==> src/rtl/t2mi_dispatch_pkg.sv <==
`default_nettype none
// ============================================================================
// Package  : t2mi_dispatch_pkg
// Purpose  : Shared types, constants and helpers for the T2MI packet dispatcher.
// Revision : 1.0 - initial release
// ============================================================================
package t2mi_dispatch_pkg;

  typedef enum logic [1:0] {
    ST_IDLE    = 2'd0,
    ST_FWD     = 2'd1,
    ST_DISCARD = 2'd2
  } state_e;

  // Destination is 3 bits wide so any NUM_DEST up to 8 fits.
  typedef struct packed {
    logic [2:0] dest;
    logic       first;
    logic       last;
    logic       abort;
    logic [7:0] data;
  } entry_t;

  localparam int         ENTRY_W    = $bits(entry_t);
  localparam logic [7:0] ABORT_DATA = 8'h00;

  function automatic logic [15:0] sat_inc(input logic [15:0] v, input logic en);
    return (en && (v != 16'hFFFF)) ? v + 16'd1 : v;
  endfunction

endpackage
`default_nettype wire

==> src/rtl/t2mi_dispatch_fifo.sv <==
`default_nettype none
// ============================================================================
// Module   : t2mi_dispatch_fifo
// Purpose  : Single-clock first-word-fall-through FIFO with full/empty/level.
// Revision : 1.0 - initial release
// ============================================================================
module t2mi_dispatch_fifo #(
  parameter  int WIDTH = 14,
  parameter  int DEPTH = 64,
  localparam int AW    = $clog2(DEPTH)
) (
  input  logic             clk,
  input  logic             rst_n,
  input  logic             wr_en,
  input  logic [WIDTH-1:0] wr_data,
  input  logic             rd_en,
  output logic [WIDTH-1:0] rd_data,
  output logic             full,
  output logic             empty,
  output logic [AW:0]      level
);

  localparam logic [AW:0] FULL_LVL = (AW+1)'(DEPTH);

  logic [WIDTH-1:0] mem_q [DEPTH];
  logic [AW-1:0]    wr_ptr_q, wr_ptr_d, rd_ptr_q, rd_ptr_d;
  logic [AW:0]      level_q, level_d;
  logic             do_wr, do_rd;

  always_comb begin
    do_rd    = rd_en && (level_q != '0);
    // A full FIFO still takes a write when the head leaves in the same cycle.
    do_wr    = wr_en && ((level_q != FULL_LVL) || do_rd);
    wr_ptr_d = wr_ptr_q + AW'(do_wr);
    rd_ptr_d = rd_ptr_q + AW'(do_rd);
    level_d  = level_q + (AW+1)'(do_wr) - (AW+1)'(do_rd);
  end

  always_ff @(posedge clk or negedge rst_n) begin
    if (!rst_n) begin
      wr_ptr_q <= '0;
      rd_ptr_q <= '0;
      level_q  <= '0;
    end else begin
      wr_ptr_q <= wr_ptr_d;
      rd_ptr_q <= rd_ptr_d;
      level_q  <= level_d;
    end
  end

  always_ff @(posedge clk) begin
    if (do_wr) mem_q[wr_ptr_q] <= wr_data;
  end

  assign rd_data = mem_q[rd_ptr_q];
  assign full    = (level_q == FULL_LVL);
  assign empty   = (level_q == '0);
  assign level   = level_q;

endmodule
`default_nettype wire

==> src/rtl/t2mi_packet_dispatcher.sv <==
`default_nettype none
// ============================================================================
// Module   : t2mi_packet_dispatcher
// Purpose  : Routes parser packets by type to NUM_DEST consumers through a FIFO,
//            closing interrupted packets with an abort marker entry.
//            Statistics counters exist only with T2MI_DISPATCH_STATS_EN defined.
// Revision : 1.0 - initial release
// ============================================================================
module t2mi_packet_dispatcher
  import t2mi_dispatch_pkg::*;
#(
  parameter  int NUM_DEST   = 4,
  parameter  int FIFO_DEPTH = 64,
  localparam int LVL_W      = $clog2(FIFO_DEPTH) + 1
) (
  input  logic                  clk,
  input  logic                  rst_n,
  input  logic                  in_start,
  input  logic [7:0]            in_type,
  input  logic [15:0]           in_length,
  input  logic                  in_valid,
  input  logic [7:0]            in_data,
  input  logic                  in_end,
  input  logic                  in_sync_locked,
  input  logic [NUM_DEST*8-1:0] cfg_type,
  input  logic [NUM_DEST-1:0]   cfg_en,
  output logic [NUM_DEST-1:0]   out_valid,
  input  logic [NUM_DEST-1:0]   out_ready,
  output logic [7:0]            out_data,
  output logic                  out_first,
  output logic                  out_last,
  output logic                  out_abort,
  output logic [LVL_W-1:0]      fifo_level,
  output logic [15:0]           stat_fwd,
  output logic [15:0]           stat_drop,
  output logic [15:0]           stat_abort
);

  state_e      state_q, state_d;
  logic [15:0] len_q, len_d, byte_cnt_q, byte_cnt_d;
  logic [2:0]  dest_q, dest_d;
  logic        abort_pend_q, abort_pend_d;

  entry_t      push_entry, head;
  logic        push, pop, can_push, fifo_full, fifo_empty;
  logic        abort_now, hdr_eval, match_hit;
  logic [2:0]  match_idx;
  logic        fwd_inc, drop_old, drop_new, abort_inc;

  t2mi_dispatch_fifo #(.WIDTH(ENTRY_W), .DEPTH(FIFO_DEPTH)) u_fifo (
    .clk     (clk),
    .rst_n   (rst_n),
    .wr_en   (push),
    .wr_data (push_entry),
    .rd_en   (pop),
    .rd_data (head),
    .full    (fifo_full),
    .empty   (fifo_empty),
    .level   (fifo_level)
  );

  // Descending scan so the lowest matching destination wins.
  always_comb begin
    match_hit = 1'b0;
    match_idx = '0;
    for (int d = NUM_DEST - 1; d >= 0; d--) begin
      if (cfg_en[d] && (cfg_type[8*d +: 8] == in_type)) begin
        match_hit = 1'b1;
        match_idx = 3'(d);
      end
    end
  end

  always_comb begin
    out_valid = '0;
    for (int d = 0; d < NUM_DEST; d++) begin
      out_valid[d] = !fifo_empty && (head.dest == 3'(d));
    end
    pop       = |(out_valid & out_ready);
    out_data  = fifo_empty ? 8'h00 : head.data;
    out_first = !fifo_empty && head.first;
    out_last  = !fifo_empty && head.last;
    out_abort = !fifo_empty && head.abort;
  end

  always_comb begin
    state_d      = state_q;
    len_d        = len_q;
    byte_cnt_d   = byte_cnt_q;
    dest_d       = dest_q;
    abort_pend_d = abort_pend_q;
    push         = 1'b0;
    push_entry   = '0;
    fwd_inc      = 1'b0;
    drop_old     = 1'b0;
    drop_new     = 1'b0;
    abort_inc    = 1'b0;
    abort_now    = 1'b0;
    hdr_eval     = 1'b0;
    can_push     = !fifo_full || pop;

    if (abort_pend_q && can_push) begin
      push         = 1'b1;
      push_entry   = '{dest: dest_q, first: 1'b0, last: 1'b1, abort: 1'b1, data: ABORT_DATA};
      abort_pend_d = 1'b0;
      abort_inc    = 1'b1;
    end

    case (state_q)
      ST_IDLE: hdr_eval = in_start;
      ST_FWD: begin
        if (in_start) begin
          abort_now = 1'b1;
          hdr_eval  = 1'b1;
        end else if (!in_sync_locked) begin
          abort_now = 1'b1;
        end else if (in_valid) begin
          if (!can_push || push) begin
            abort_now = 1'b1;
          end else begin
            push       = 1'b1;
            push_entry = '{dest: dest_q, first: (byte_cnt_q == 16'd0),
                           last: (byte_cnt_q == len_q - 16'd1), abort: 1'b0, data: in_data};
            byte_cnt_d = byte_cnt_q + 16'd1;
            if (byte_cnt_q == len_q - 16'd1) begin
              state_d = ST_IDLE;
              fwd_inc = 1'b1;
            end else if (in_end) begin
              abort_now = 1'b1;
            end
          end
        end else if (in_end) begin
          abort_now = 1'b1;
        end
      end
      ST_DISCARD: begin
        if (in_start)    hdr_eval = 1'b1;
        else if (in_end) state_d  = ST_IDLE;
      end
      default: state_d = ST_IDLE;
    endcase

    // A packet with nothing delivered yet is dropped silently instead of marked.
    if (abort_now) begin
      state_d = ST_DISCARD;
      if (byte_cnt_d != 16'd0) begin
        if (!push && can_push) begin
          push       = 1'b1;
          push_entry = '{dest: dest_q, first: 1'b0, last: 1'b1, abort: 1'b1, data: ABORT_DATA};
          abort_inc  = 1'b1;
        end else begin
          abort_pend_d = 1'b1;
        end
      end else begin
        drop_old = 1'b1;
      end
    end

    // Headers are refused while a marker is still waiting, so that marker
    // never contends with the new packet's bytes for the single push slot.
    if (hdr_eval) begin
      len_d      = in_length;
      byte_cnt_d = '0;
      if (match_hit && in_sync_locked && !abort_pend_d && (in_length != 16'd0)) begin
        state_d = ST_FWD;
        dest_d  = match_idx;
      end else begin
        drop_new = 1'b1;
        state_d  = (match_hit && in_sync_locked && !abort_pend_d) ? ST_IDLE : ST_DISCARD;
      end
    end
  end

  always_ff @(posedge clk or negedge rst_n) begin
    if (!rst_n) begin
      state_q      <= ST_IDLE;
      len_q        <= '0;
      byte_cnt_q   <= '0;
      dest_q       <= '0;
      abort_pend_q <= 1'b0;
    end else begin
      state_q      <= state_d;
      len_q        <= len_d;
      byte_cnt_q   <= byte_cnt_d;
      dest_q       <= dest_d;
      abort_pend_q <= abort_pend_d;
    end
  end

`ifdef T2MI_DISPATCH_STATS_EN
  logic [15:0] stat_fwd_q, stat_fwd_d, stat_drop_q, stat_drop_d, stat_abort_q, stat_abort_d;

  // An in_start abort can drop the old and the new packet in one cycle.
  always_comb begin
    stat_fwd_d   = sat_inc(stat_fwd_q, fwd_inc);
    stat_drop_d  = sat_inc(sat_inc(stat_drop_q, drop_old), drop_new);
    stat_abort_d = sat_inc(stat_abort_q, abort_inc);
  end

  always_ff @(posedge clk or negedge rst_n) begin
    if (!rst_n) begin
      stat_fwd_q   <= '0;
      stat_drop_q  <= '0;
      stat_abort_q <= '0;
    end else begin
      stat_fwd_q   <= stat_fwd_d;
      stat_drop_q  <= stat_drop_d;
      stat_abort_q <= stat_abort_d;
    end
  end

  assign stat_fwd   = stat_fwd_q;
  assign stat_drop  = stat_drop_q;
  assign stat_abort = stat_abort_q;
`else
  logic unused_stat_inc;
  assign unused_stat_inc = fwd_inc ^ drop_old ^ drop_new ^ abort_inc;
  assign stat_fwd        = '0;
  assign stat_drop       = '0;
  assign stat_abort      = '0;
`endif

endmodule
`default_nettype wire

==> config.mk <==
export PLATFORM = asap7
export DESIGN_NAME = t2mi_packet_dispatcher
export DESIGN_NICKNAME = d
export VERILOG_FILES = /design/src/rtl/t2mi_dispatch_pkg.sv /design/src/rtl/t2mi_dispatch_fifo.sv /design/src/rtl/t2mi_packet_dispatcher.sv
export SDC_FILE = /design/constraint.sdc
export NUM_CORES = 1
export LEC_CHECK = 0
export BUFFER_PORTS_ARGS = -buffer_cell BUFx4_ASAP7_75t_R
export CORE_MARGIN = 1
export CORE_UTILIZATION = 35
export CORNER = TC
export DETAILED_ROUTE_END_ITERATION = 16
export PLACE_DENSITY = 0.55
export SLEW_MARGIN = 20
export SYNTH_ARGS = -nofsm -noshare
export SYNTH_HDL_FRONTEND = slang
export SYNTH_SLANG_ARGS = --single-unit
==> constraint.sdc <==
# times in ps, capacitances in fF
create_clock -name clk -period 815 [get_ports clk]
set_input_delay 40.75 -clock clk [delete_from_list [all_inputs] [get_ports clk]]
set_output_delay 40.75 -clock clk [all_outputs]
set_load 3 [all_outputs]
==> results of run 1 <==
[worst max path at each step]
stage / from / slack [ps] / end / cells past startpoint
5_1_grt: u_fifo.rd_ptr_q[0] / -2 / u_fifo.mem_q[15][9] / 19
2_1_floorplan: u_fifo.rd_ptr_q[2] / 64 / u_fifo.level[4] / 24
3_3_place_gp: u_fifo.rd_ptr_q[0] / -22 / u_fifo.mem_q[31][9] / 18
3_5_place_dp: u_fifo.rd_ptr_q[0] / -25 / u_fifo.mem_q[31][9] / 18
4_1_cts: u_fifo.rd_ptr_q[0] / 2 / u_fifo.mem_q[15][9] / 20
6_report: u_fifo.rd_ptr_q[1] / 20 / u_fifo.mem_q[23][11] / 20
[critical path: stages, from the launching register on]
cell and delay, ps:
DFFASRHQNx1_ASAP7_75t_R 81, BUFx3_ASAP7_75t_R 33, INVx4_ASAP7_75t_R 8, AND2x4_ASAP7_75t_R 30, OA211x2_ASAP7_75t_R 42, OR5x1_ASAP7_75t_R 47
AND4x1_ASAP7_75t_R 24, AO22x1_ASAP7_75t_R 36, AO32x1_ASAP7_75t_R 38, OR4x1_ASAP7_75t_R 42, BUFx6f_ASAP7_75t_R 24, AND5x2_ASAP7_75t_R 53
OA22x2_ASAP7_75t_R 27, AND5x2_ASAP7_75t_R 33, AO21x2_ASAP7_75t_R 37, BUFx10_ASAP7_75t_R 34, AO21x2_ASAP7_75t_R 36, BUFx6f_ASAP7_75t_R 26
BUFx6f_ASAP7_75t_R 35, OA21x2_ASAP7_75t_R 24, AO21x1_ASAP7_75t_R 23
[metrics by stage]
step	util	hold slack [ps]
finish	0.3721	12.68
global route	0.3721	8.041
CTS	0.3700	1.377
global placement	0.3523	51.34
detailed placement	0.3523	51.81
floorplan	-	19.59
[Yosys cell counts (5+ instances only)]
cell / count
AND2x2_ASAP7_75t_R: 49
AND3x1_ASAP7_75t_R: 355
AND4x1_ASAP7_75t_R: 27
AND5x1_ASAP7_75t_R: 15
AO21x1_ASAP7_75t_R: 457
AO32x1_ASAP7_75t_R: 7
AO33x2_ASAP7_75t_R: 12
AOI21x1_ASAP7_75t_R: 222
BUFx2_ASAP7_75t_R: 434
BUFx3_ASAP7_75t_R: 79
BUFx4f_ASAP7_75t_R: 15
BUFx6f_ASAP7_75t_R: 22
DFFASRHQNx1_ASAP7_75t_R: 56
DFFHQNx1_ASAP7_75t_R: 832
INVx1_ASAP7_75t_R: 462
NAND2x1_ASAP7_75t_R: 800
NOR2x1_ASAP7_75t_R: 215
NOR3x1_ASAP7_75t_R: 5
OA211x2_ASAP7_75t_R: 396
OA21x2_ASAP7_75t_R: 446
OAI21x1_ASAP7_75t_R: 21
OR2x2_ASAP7_75t_R: 13
OR3x1_ASAP7_75t_R: 236
OR4x1_ASAP7_75t_R: 19
OR5x1_ASAP7_75t_R: 8
XNOR2x2_ASAP7_75t_R: 59
XOR2x2_ASAP7_75t_R: 9
[sequential cells by signal, indices dropped and copies added, names as in the netlist]
name and cells:
abort_pend_q 1, byte_cnt_q 16, dest_q 2, len_q 16
state_q 2, u_fifo.level 7, u_fifo.mem_q 832, u_fifo.rd_ptr_q 6
u_fifo.wr_ptr_q 6
[routing by layer]
layer	GRT usage	wire, um
M7	0	0
M6	0	12
M3	0.2008	8602
M4	0.02193	1541
M2	0.2482	7394
M5	0.01445	334
[cell families (layout without fill, tap and decap cells)]
group,Yosys count,in the layout,synth area share
and+or+nand+nor,1750,1752,0.2357
AOI/OAI and AO/OA,1577,1577,0.2503
buffers and inverters,1015,909,0.09697
DFF,888,888,0.4001
xor gates and xnor gates,68,68,0.01654
other,2,104,0.0001327
adders and majority gates,1,1,0.0003095
[layout make-up]
type / instances / area [um2] / area share
multi-input combinational: 3398 / 332.8 / 0.4775
sequential: 888 / 263.8 / 0.3785
timing repair buffer: 349 / 35.24 / 0.05056
clock buffer: 82 / 26.71 / 0.03832
inverter: 465 / 20.48 / 0.02939
tap: 401 / 11.69 / 0.01678
tie: 104 / 4.549 / 0.006526
clock inverter: 12 / 1.589 / 0.002280
timing repair inverter: 1 / 0.07290 / 0.0001046
[power by group through the flow]
stage               Combinational (mW)  Clock [mW]  Sequential (mW)
floorplan                         1.28           0             1.35
global placement                  1.57           0             1.35
detailed placement                1.56           0             1.36
CTS                               1.59        1.23             1.31
global route                      1.67        1.26             1.31
finish                            1.61        1.22             1.31
[repair_timing]
item / CTS / global route
hold buffers: 52 / 0
gates cloned: 1 / 4
hold endpoints to repair: 74 / 0
setup endpoints to repair: 141 / 165
setup buffers: 7 / 19
pin swaps: 1 / 8
==> reports/summary.md, run 1 <==
Min path
- type of the tightest min-delay check: primary input to register
- Hold Path Depth: 4
- Hold Path Origin: in_sync_locked
- endpoint of the worst hold path: state_q[1]

Synthesis
- portion of the post-synthesis area used by sequential elements: 0.4001
- Syn. warnings: 1
- post-synthesis cell area: 659.4 um2
- number of storage elements in the synthesis netlist: 888
- post-synth cell types: 44
- area fraction of the dominant cell type after synthesis: 0.3679
- share of async-settable or async-resettable flops after synthesis: 0.06306
- Area contributors post-synth: DFFHQNx1_ASAP7_75t_R (37%), NAND2x1_ASAP7_75t_R (11%), OA211x2_ASAP7_75t_R (7.0%)
- biggest area consumer among synthesized cells: DFFHQNx1_ASAP7_75t_R
- predominant post-synthesis flop cell: DFFHQNx1_ASAP7_75t_R
- syn_area_per_cell: 0.1244 um2
- number of standard cells after synthesis: 5301

Finish
- synthesis-to-layout area growth: 5.698%
- fraction of final layout cells sized beyond drive strength 1: 0.2757
- commonest non-fill, non-tap cell in the layout: DFFHQNx1_ASAP7_75t_R
- layout filler cell count: 8981
- final cell count without fillers: 5700
- leading cell types in the layout, fill and taps excluded: DFFHQNx1_ASAP7_75t_R (832), NAND2x1_ASAP7_75t_R (797), INVx1_ASAP7_75t_R (461)
- post-route cell area: 697.0 um2
- antenna diode count: 0
- post-layout net count: 5337

Global routing
- vias in the first global route: 39880
- total global-route track usage: 0.09976
- largest net degree at the start of global routing: 152
- global-route wire length before repair: 25280 um
- total global routing overflow: 0

STA
- Worst slew margin: 0.1269
- Fmax achieved: 1.258 GHz
- number of setup violations in the final report: 0
- setup skew after layout: 14.35 ps
- post-layout minimum cycle time: 795.2 ps
- Hold Vio Cnt, Final: 0
- Worst Slack Setup Final: 19.84 ps
- count of final max-slew check failures: 0
- actual transition at the worst max-transition pin: 279.4 ps
- sum of negative setup slack: 0 ps
- part of the cycle the worst path needs: 0.9757

Flow run
- max cap viols: 0

Placed design
- post-detail-place hpwl: 11570 um
- worst slack at placement: -24.71 ps
- count of input and output buffers: 99
- count of placed standard cells including taps: 5523
- post-placement cell area: 660.0 um2
- weighted congestion reported at the end of routability-driven placement: 0.5852

Route
- Residual DRC: 0
- detailed-routing iteration count for the pre-antenna-repair pass: 4
- detail-routed net length per standard cell: 3.138 um
- Via Count: 47250
- ANT nets after route: 0
- detail-routed via count per cell: 8.290
- WL final: 17890 um
- violation count after the first detailed-route iteration: 1139

Worst setup path
- nature of the critical path startpoint: register
- start-to-end type of the worst setup path: register to register
- required time at the endpoint of the critical path: 899 ps
- arrival time at the worst endpoint: 879 ps
- reg-to-reg startpoint: u_fifo.rd_ptr_q[1]
- R2R Setup Slk: 20 ps
- maximum net fanout on the critical path: 27
- Worst setup EP type: register
- length in cells of the worst reg-to-reg path: 20
- reg-to-reg critical path endpoint: u_fifo.mem_q[23][11]

Power
- power consumption: 4.138 mW
- peak ir drop on the vdd network: 3.755 mV
- Clock Power Share: 0.295
- internal power of the cells: 2.756 mW
- fraction of power spent switching nets: 0.3338
- Cell Pwr Density: 5937 nW/um2
- combinational fraction of design power: 0.389
- fraction of power consumed by sequential logic: 0.317
- Leak: 693.5 nW
- Net Switching: 1.381 mW

Floorplan
- die boundary width: 45.41 um
- area of the die: 2062 um2
- area inside the core boundary: 1873 um2
- vertical die dimension: 45.41 um
- floorplan row count: 160
- count of boundary I/O pins: 148
- starting utilization of the core area: 0.3520

Clock network
- worst-case clock buffer depth: 3
- post-CTS clock slew at the launch and capture registers of the worst setup and hold paths: 21 ps
- clock network latency to the later pin of the worst-skew pair: 98 ps
- clock net sink count: 888
- clock buffer count from CTS: 51
- CTS tree: done
- number of H-tree levels: 2
- clock root buffer: BUFx16f_ASAP7_75t_R

Run status
- run status: finished clean

No activity file was read; power rests on OpenSTA's default activity.
==> run 2: changes to the inputs <==
- CORE_UTILIZATION: 35 -> 50
- PLACE_DENSITY: 0.55 -> not set
- PLACE_DENSITY_LB_ADDON: not set -> 0.2
==> run 2 against run 1 <==
  * Count of clock-buffer cells in the layout is 2 higher
  * Critical path type unchanged
  * Largest power group unchanged
  * Wire length is 5.6% lower
  * Worst hold slack worse by 2.8 ps
  * First-iteration DRC count is 6.1% higher
  * Non-clock buffer count is 2 lower
  * Combinational power hardly changed
  * Highest routed layer is now M7
  * Register-to-register slack worse by 13 ps
==> reports/summary.md, run 2 (synthesis results as in run 1) <==
Finish
- Reg with most FFs: u_fifo.mem_q
- Largest register FFs: 832
- post-layout net count: 5331
- synthesis-to-layout area growth: 4.592%
- antenna diode count: 0
- fin util: 0.5253
- fraction of final layout cells sized beyond drive strength 1: 0.2728
- largest registers: u_fifo.mem_q x832, byte_cnt_q x16, len_q x16
- layout filler cell count: 6855
- leading cell types in the layout, fill and taps excluded: DFFHQNx1_ASAP7_75t_R (832), NAND2x1_ASAP7_75t_R (800), INVx1_ASAP7_75t_R (461)
- commonest non-fill, non-tap cell in the layout: DFFHQNx1_ASAP7_75t_R

Min path
- Hold Path Origin: cfg_en[0]
- endpoint of the worst hold path: dest_q[0]
- type of the tightest min-delay check: primary input to register
- Hold Path Depth: 4

Clock network
- post-CTS clock slew at the launch and capture registers of the worst setup and hold paths: 23 ps
- number of H-tree levels: 2
- clock net sink count: 888
- CTS tree: done
- clock root buffer: BUFx8_ASAP7_75t_R
- clock network latency to the later pin of the worst-skew pair: 110 ps
- clock buffer count from CTS: 50
- worst-case clock buffer depth: 3

Worst setup path
- start-to-end type of the worst setup path: register to register
- crit-path max cell delay: 98 ps
- critical path, cell by cell: AND2x2 -> OA211x2 -> OR5x1 -> AND3x1 -> AO22x1 -> AO32x1 -> OR4x1 -> BUFx6f -> AND5x1 -> XOR2x2 -> AND5x2 -> AO21x1 -> BUFx3 -> AO21x1 -> BUFx3 -> NOR2x1 -> OA21x2
- worst-path cell with the longest stage delay: DFFASRHQNx1_ASAP7_75t_R
- R2R Setup Slk: 7 ps
- nature of the critical path startpoint: register
- length in cells of the worst reg-to-reg path: 17
- arrival time at the worst endpoint: 904 ps
- reg-to-reg startpoint: u_fifo.rd_ptr_q[1]
- reg-to-reg critical path endpoint: u_fifo.mem_q[59][8]
- Worst setup EP type: register
- maximum net fanout on the critical path: 22
- required time at the endpoint of the critical path: 911 ps

Route
- violation count after the first detailed-route iteration: 1208
- detail-routed via count per cell: 8.433
- WL final: 16880 um
- detail-routed net length per standard cell: 2.998 um
- Residual DRC: 0
- Via Count: 47470
- detailed-routing iteration count for the pre-antenna-repair pass: 5
- ANT nets after route: 0

Floorplan
- vertical die dimension: 38.32 um
- die boundary width: 38.32 um
- starting utilization of the core area: 0.5023
- area inside the core boundary: 1313 um2
- count of boundary I/O pins: 148
- floorplan row count: 134
- area of the die: 1468 um2

Flow run
- max cap viols: 0

Power
- peak ir drop on the vdd network: 4.044 mV
- Leak: 688.0 nW
- power consumption: 3.913 mW
- Cell Pwr Density: 5674 nW/um2

Global routing
- global-route wire length before repair: 24250 um
- largest net degree at the start of global routing: 197
- total global-route track usage: 0.1324
- total global routing overflow: 0
- vias in the first global route: 39820

STA
- actual transition at the worst max-transition pin: 298.5 ps
- Worst slew margin: 0.06721
- number of setup violations in the final report: 0
- Hold Vio Cnt, Final: 0
- post-layout minimum cycle time: 808.3 ps
- Fmax achieved: 1.237 GHz
- Worst Slack Setup Final: 6.705 ps
- part of the cycle the worst path needs: 0.9918
- sum of negative setup slack: 0 ps
- count of final max-slew check failures: 0
- setup skew after layout: 13.81 ps

Placed design
- weighted congestion reported at the end of routability-driven placement: 0.6120
- worst slack at placement: 21.25 ps
- count of input and output buffers: 99
- post-detail-place hpwl: 10710 um

Run status
- run status: finished clean

## run 2: cell types whose count changed in the layout (fill, tap and decap cells not counted), moves of 3 or more
cell                 change
BUFx6f_ASAP7_75t_R      +32
NOR2x1_ASAP7_75t_R       +5
BUFx24_ASAP7_75t_R      -45
NAND2x2_ASAP7_75t_R      -3
BUFx16f_ASAP7_75t_R     +42
BUFx8_ASAP7_75t_R        +6
INVx3_ASAP7_75t_R        -4
NOR2x2_ASAP7_75t_R       -7
BUFx3_ASAP7_75t_R       -44
NAND2x1_ASAP7_75t_R      +3
BUFx4f_ASAP7_75t_R       +6
## run 2: repair_timing
| action | CTS | global route |
|---|---|---|
| hold buffers | 55 | 0 |
| gates cloned | 0 | 3 |
| pin swaps | 0 | 1 |
| hold endpoints to repair | 74 | 0 |
| setup buffers | 0 | 8 |
| setup endpoints to repair | 1 | 187 |
## run 2: worst max-delay path by stage
stage          cells after the start               start                   end  slack, ps
2_1_floorplan                     24  u_fifo.rd_ptr_q[2]       u_fifo.level[4]         64
3_3_place_gp                      19  u_fifo.rd_ptr_q[1]   u_fifo.mem_q[31][9]         29
3_5_place_dp                      19  u_fifo.rd_ptr_q[1]   u_fifo.mem_q[31][9]         21
4_1_cts                           13  u_fifo.rd_ptr_q[1]           out_data[4]          9
5_1_grt                           20  u_fifo.rd_ptr_q[0]  u_fifo.mem_q[23][10]       -0.3
6_report                          17  u_fifo.rd_ptr_q[1]   u_fifo.mem_q[59][8]          7
## run 2: per-layer routing
layer / global-route usage / up-vias / wire (um) / part of all wire
M1: - / 17520 / - / -
M2: 0.3279 / 26650 / 6453 / 0.38
M3: 0.2699 / 3071 / 8172 / 0.48
M4: 0.02961 / 224 / 1945 / 0.12
M5: 0.01687 / 2 / 301 / 0.018
M6: 0 / 2 / 0 / 0
M7: 0 / - / 2 / 0.00012
## run 2: power by group
part           switching (mW)  internal (mW)
clock                   0.471          0.513
combinational           0.857          0.759
sequential             0.0239           1.29
total                    1.35           2.56
## run 2: per-stage QoR
stage / instances / hold WS (ps) / cell area (um2)
4_1_cts: 5616 / 0.9824 / 687.1
3_5_place_dp: 5468 / 51.80 / 661.9
2_1_floorplan: 5403 / 19.59 / 663.9
3_3_place_gp: 5466 / 51.65 / 661.0
6_report: 5629 / 9.925 / 689.7
5_1_grt: 5629 / 0.3093 / 689.7
## run 2: worst max-delay path: cells and delay by family, from the launching register on
| family | cells | cell delay [ps] |
|---|---|---|
| buf+inv | 3 | 84 |
| xor+xnor | 1 | 38 |
| simple gates | 7 | 325 |
| flops | 1 | 98 |
| compound gates | 6 | 217 |
## run 2: layout make-up
class,count,area (um2),share of cell area
Clock buffer,84,20.21,0.02930
Sequential cell,888,263.8,0.3825
Timing Repair Buffer,347,38.37,0.05564
Clock inverter,9,0.8165,0.001184
Inverter,465,20.48,0.02970
Tie cell,104,4.549,0.006595
Multi-Input combinational cell,3396,331.7,0.4808
Tap cell,336,9.798,0.01421
==> run 3: changes to the inputs <==
- CORE_ASPECT_RATIO: not set -> 0.9
- CTS_CLUSTER_DIAMETER: not set -> 8
- CTS_CLUSTER_SIZE: not set -> 28
==> run 3 against run 2 <==
  * Worst hold slack gained 0.30 ps
  * Highest routed layer is now M6
  * Sequential share of layout area decreased by 0.58 points
  * Cell count rose by 0.23%
  * First-iteration DRC count rose by 3.7%
  * Largest power group unchanged
==> reports/summary.md, run 3 (synthesis results as in run 1) <==
Worst setup path
- start-to-end type of the worst setup path: register to register
- Worst setup EP type: register
- required time at the endpoint of the critical path: 914 ps
- arrival time at the worst endpoint: 907 ps
- length in cells of the worst reg-to-reg path: 18
- nature of the critical path startpoint: register
- maximum net fanout on the critical path: 20

Placed design
- weighted congestion reported at the end of routability-driven placement: 0.5949
- post-detail-place hpwl: 10890 um
- worst slack at placement: 13.39 ps
- count of input and output buffers: 99

Global routing
- total global routing overflow: 0
- total global-route track usage: 0.1346
- global-route wire length before repair: 24370 um
- largest net degree at the start of global routing: 174
- vias in the first global route: 39750

STA
- Worst Slack Setup Final: 6.999 ps
- post-layout minimum cycle time: 808.0 ps
- Hold Vio Cnt, Final: 0
- actual transition at the worst max-transition pin: 239.6 ps
- Fmax achieved: 1.238 GHz
- setup skew after layout: 14.65 ps
- count of final max-slew check failures: 0
- Worst slew margin: 0.2511
- part of the cycle the worst path needs: 0.9914
- number of setup violations in the final report: 0
- unrepaired setup endpoints after global routing: no
- sum of negative setup slack: 0 ps

Floorplan
- vertical die dimension: 36.45 um
- die boundary width: 40.28 um
- area of the die: 1468 um2
- area inside the core boundary: 1311 um2
- starting utilization of the core area: 0.5030
- count of boundary I/O pins: 148
- floorplan row count: 127

Route
- M3 wirelength from detailed routing: 7801 um
- violation count after the first detailed-route iteration: 1253
- WL final: 17080 um
- ANT nets after route: 0
- detail-routed net length per standard cell: 3.028 um
- detail-routed via count per cell: 8.550
- M4 routed WL: 2054 um
- detailed-routing iteration count for the pre-antenna-repair pass: 4
- Routed M2 length: 6793 um
- Via Count: 48240
- Residual DRC: 0

Clock network
- CTS tree: done
- post-CTS clock slew at the launch and capture registers of the worst setup and hold paths: 22 ps
- clock buffer count from CTS: 52
- number of H-tree levels: 2
- clock network latency to the later pin of the worst-skew pair: 114 ps
- clock root buffer: BUFx8_ASAP7_75t_R
- worst-case clock buffer depth: 3
- clock net sink count: 888

Finish
- commonest non-fill, non-tap cell in the layout: DFFHQNx1_ASAP7_75t_R
- area taken by multi-input logic gates: 331.8 um2
- layout filler cell count: 6732
- Largest register FFs: 832
- Reg with most FFs: u_fifo.mem_q
- synthesis-to-layout area growth: 6.197%
- largest registers: u_fifo.mem_q x832, byte_cnt_q x16, len_q x16
- leading cell types in the layout, fill and taps excluded: DFFHQNx1_ASAP7_75t_R (832), NAND2x1_ASAP7_75t_R (798), INVx1_ASAP7_75t_R (461)
- fraction of final layout cells sized beyond drive strength 1: 0.2780
- sequential cell area: 263.8 um2
- antenna diode count: 0
- post-layout net count: 5362

Min path
- Hold Path Depth: 5
- type of the tightest min-delay check: primary input to register

Power
- combinational fraction of design power: 0.411
- internal power of the cells: 2.614 mW
- Net Switching: 1.453 mW
- Leak: 695.9 nW
- fraction of power spent switching nets: 0.3572
- fraction of power consumed by sequential logic: 0.321
- power consumption: 4.068 mW
- peak ir drop on the vdd network: 3.234 mV
- Cell Pwr Density: 5809 nW/um2
- Clock Power Share: 0.268

Flow run
- max cap viols: 0

Run status
- run status: finished clean

==> run 3: power by group through the flow <==
stage / registers, mW / clock network [mW] / logic [mW]
6_report: 1.31 / 1.09 / 1.67
5_1_grt: 1.30 / 1.13 / 1.71
4_1_cts: 1.31 / 1.09 / 1.57
3_5_place_dp: 1.36 / 0 / 1.56
3_3_place_gp: 1.36 / 0 / 1.56
2_1_floorplan: 1.35 / 0 / 1.28
==> run 3: through the flow <==
stage | area [um2] | cells | hold WS, ps | util
after floorplan | 663.9 | 5403 | 19.59 | -
after global placement | 660.8 | 5460 | 51.49 | 0.5040
after detailed placement | 660.8 | 5460 | 51.72 | 0.5040
after CTS | 694.3 | 5615 | 0.1408 | 0.5296
after global routing | 700.3 | 5642 | 3.146 | 0.5342
final | 700.3 | 5642 | 10.23 | 0.5342
==> run 3: path summary, 6_finish.rpt <==
kind | from | end | slack, ps
worst min register to register | u_fifo.mem_q[43][10] | u_fifo.mem_q[43][10] | 51
worst min-delay path | in_length[5] | len_q[5] | 10
max in group asynchronous | rst_n | u_fifo.wr_ptr_q[5] | 735
worst max register to register | u_fifo.rd_ptr_q[1] | u_fifo.mem_q[43][8] | 7
worst max-delay path | u_fifo.rd_ptr_q[1] | u_fifo.mem_q[43][8] | 7
min in group asynchronous | rst_n | len_q[3] | 15
==> run 3: layout make-up <==
type,instances,area share
Clock buffer,60,0.02669
Clock inverter,35,0.01474
Inverter,465,0.02925
Multi-Input combinational cell,3396,0.4737
Sequential cell,888,0.3767
Tap cell,318,0.01324
Tie cell,104,0.006496
Timing Repair Buffer,376,0.05909
==> run 3: per-layer routing <==
metal / track usage / share of wire
M7: 0 / 0
M6: 0 / 0.00023
M5: 0.02328 / 0.025
M4: 0.03330 / 0.12
M3: 0.2577 / 0.46
M2: 0.3443 / 0.40
==> run 3: what timing repair did <==
| action | 4_1_cts | 5_1_grt |
|---|---|---|
| hold endpoints to repair | 79 | 0 |
| hold buffers | 60 | 0 |
| setup buffers | 0 | 16 |
| endpoints found under the setup margin | 0 | 470 |
==> run 3: critical path, cell delays in order, from the launching register on <==
cell	delay [ps]
DFFASRHQNx1_ASAP7_75t_R	82
BUFx3_ASAP7_75t_R	31
INVx4_ASAP7_75t_R	7
AND2x4_ASAP7_75t_R	30
AO33x2_ASAP7_75t_R	47
OR4x1_ASAP7_75t_R	45
AND4x1_ASAP7_75t_R	27
AO22x1_ASAP7_75t_R	36
AO32x1_ASAP7_75t_R	37
OR4x1_ASAP7_75t_R	43
BUFx6f_ASAP7_75t_R	24
AND5x1_ASAP7_75t_R	41
XOR2x2_ASAP7_75t_R	37
AND5x2_ASAP7_75t_R	42
AO21x1_ASAP7_75t_R	25
BUFx3_ASAP7_75t_R	34
AO21x1_ASAP7_75t_R	54
NOR2x1_ASAP7_75t_R	71
OA21x2_ASAP7_75t_R	47
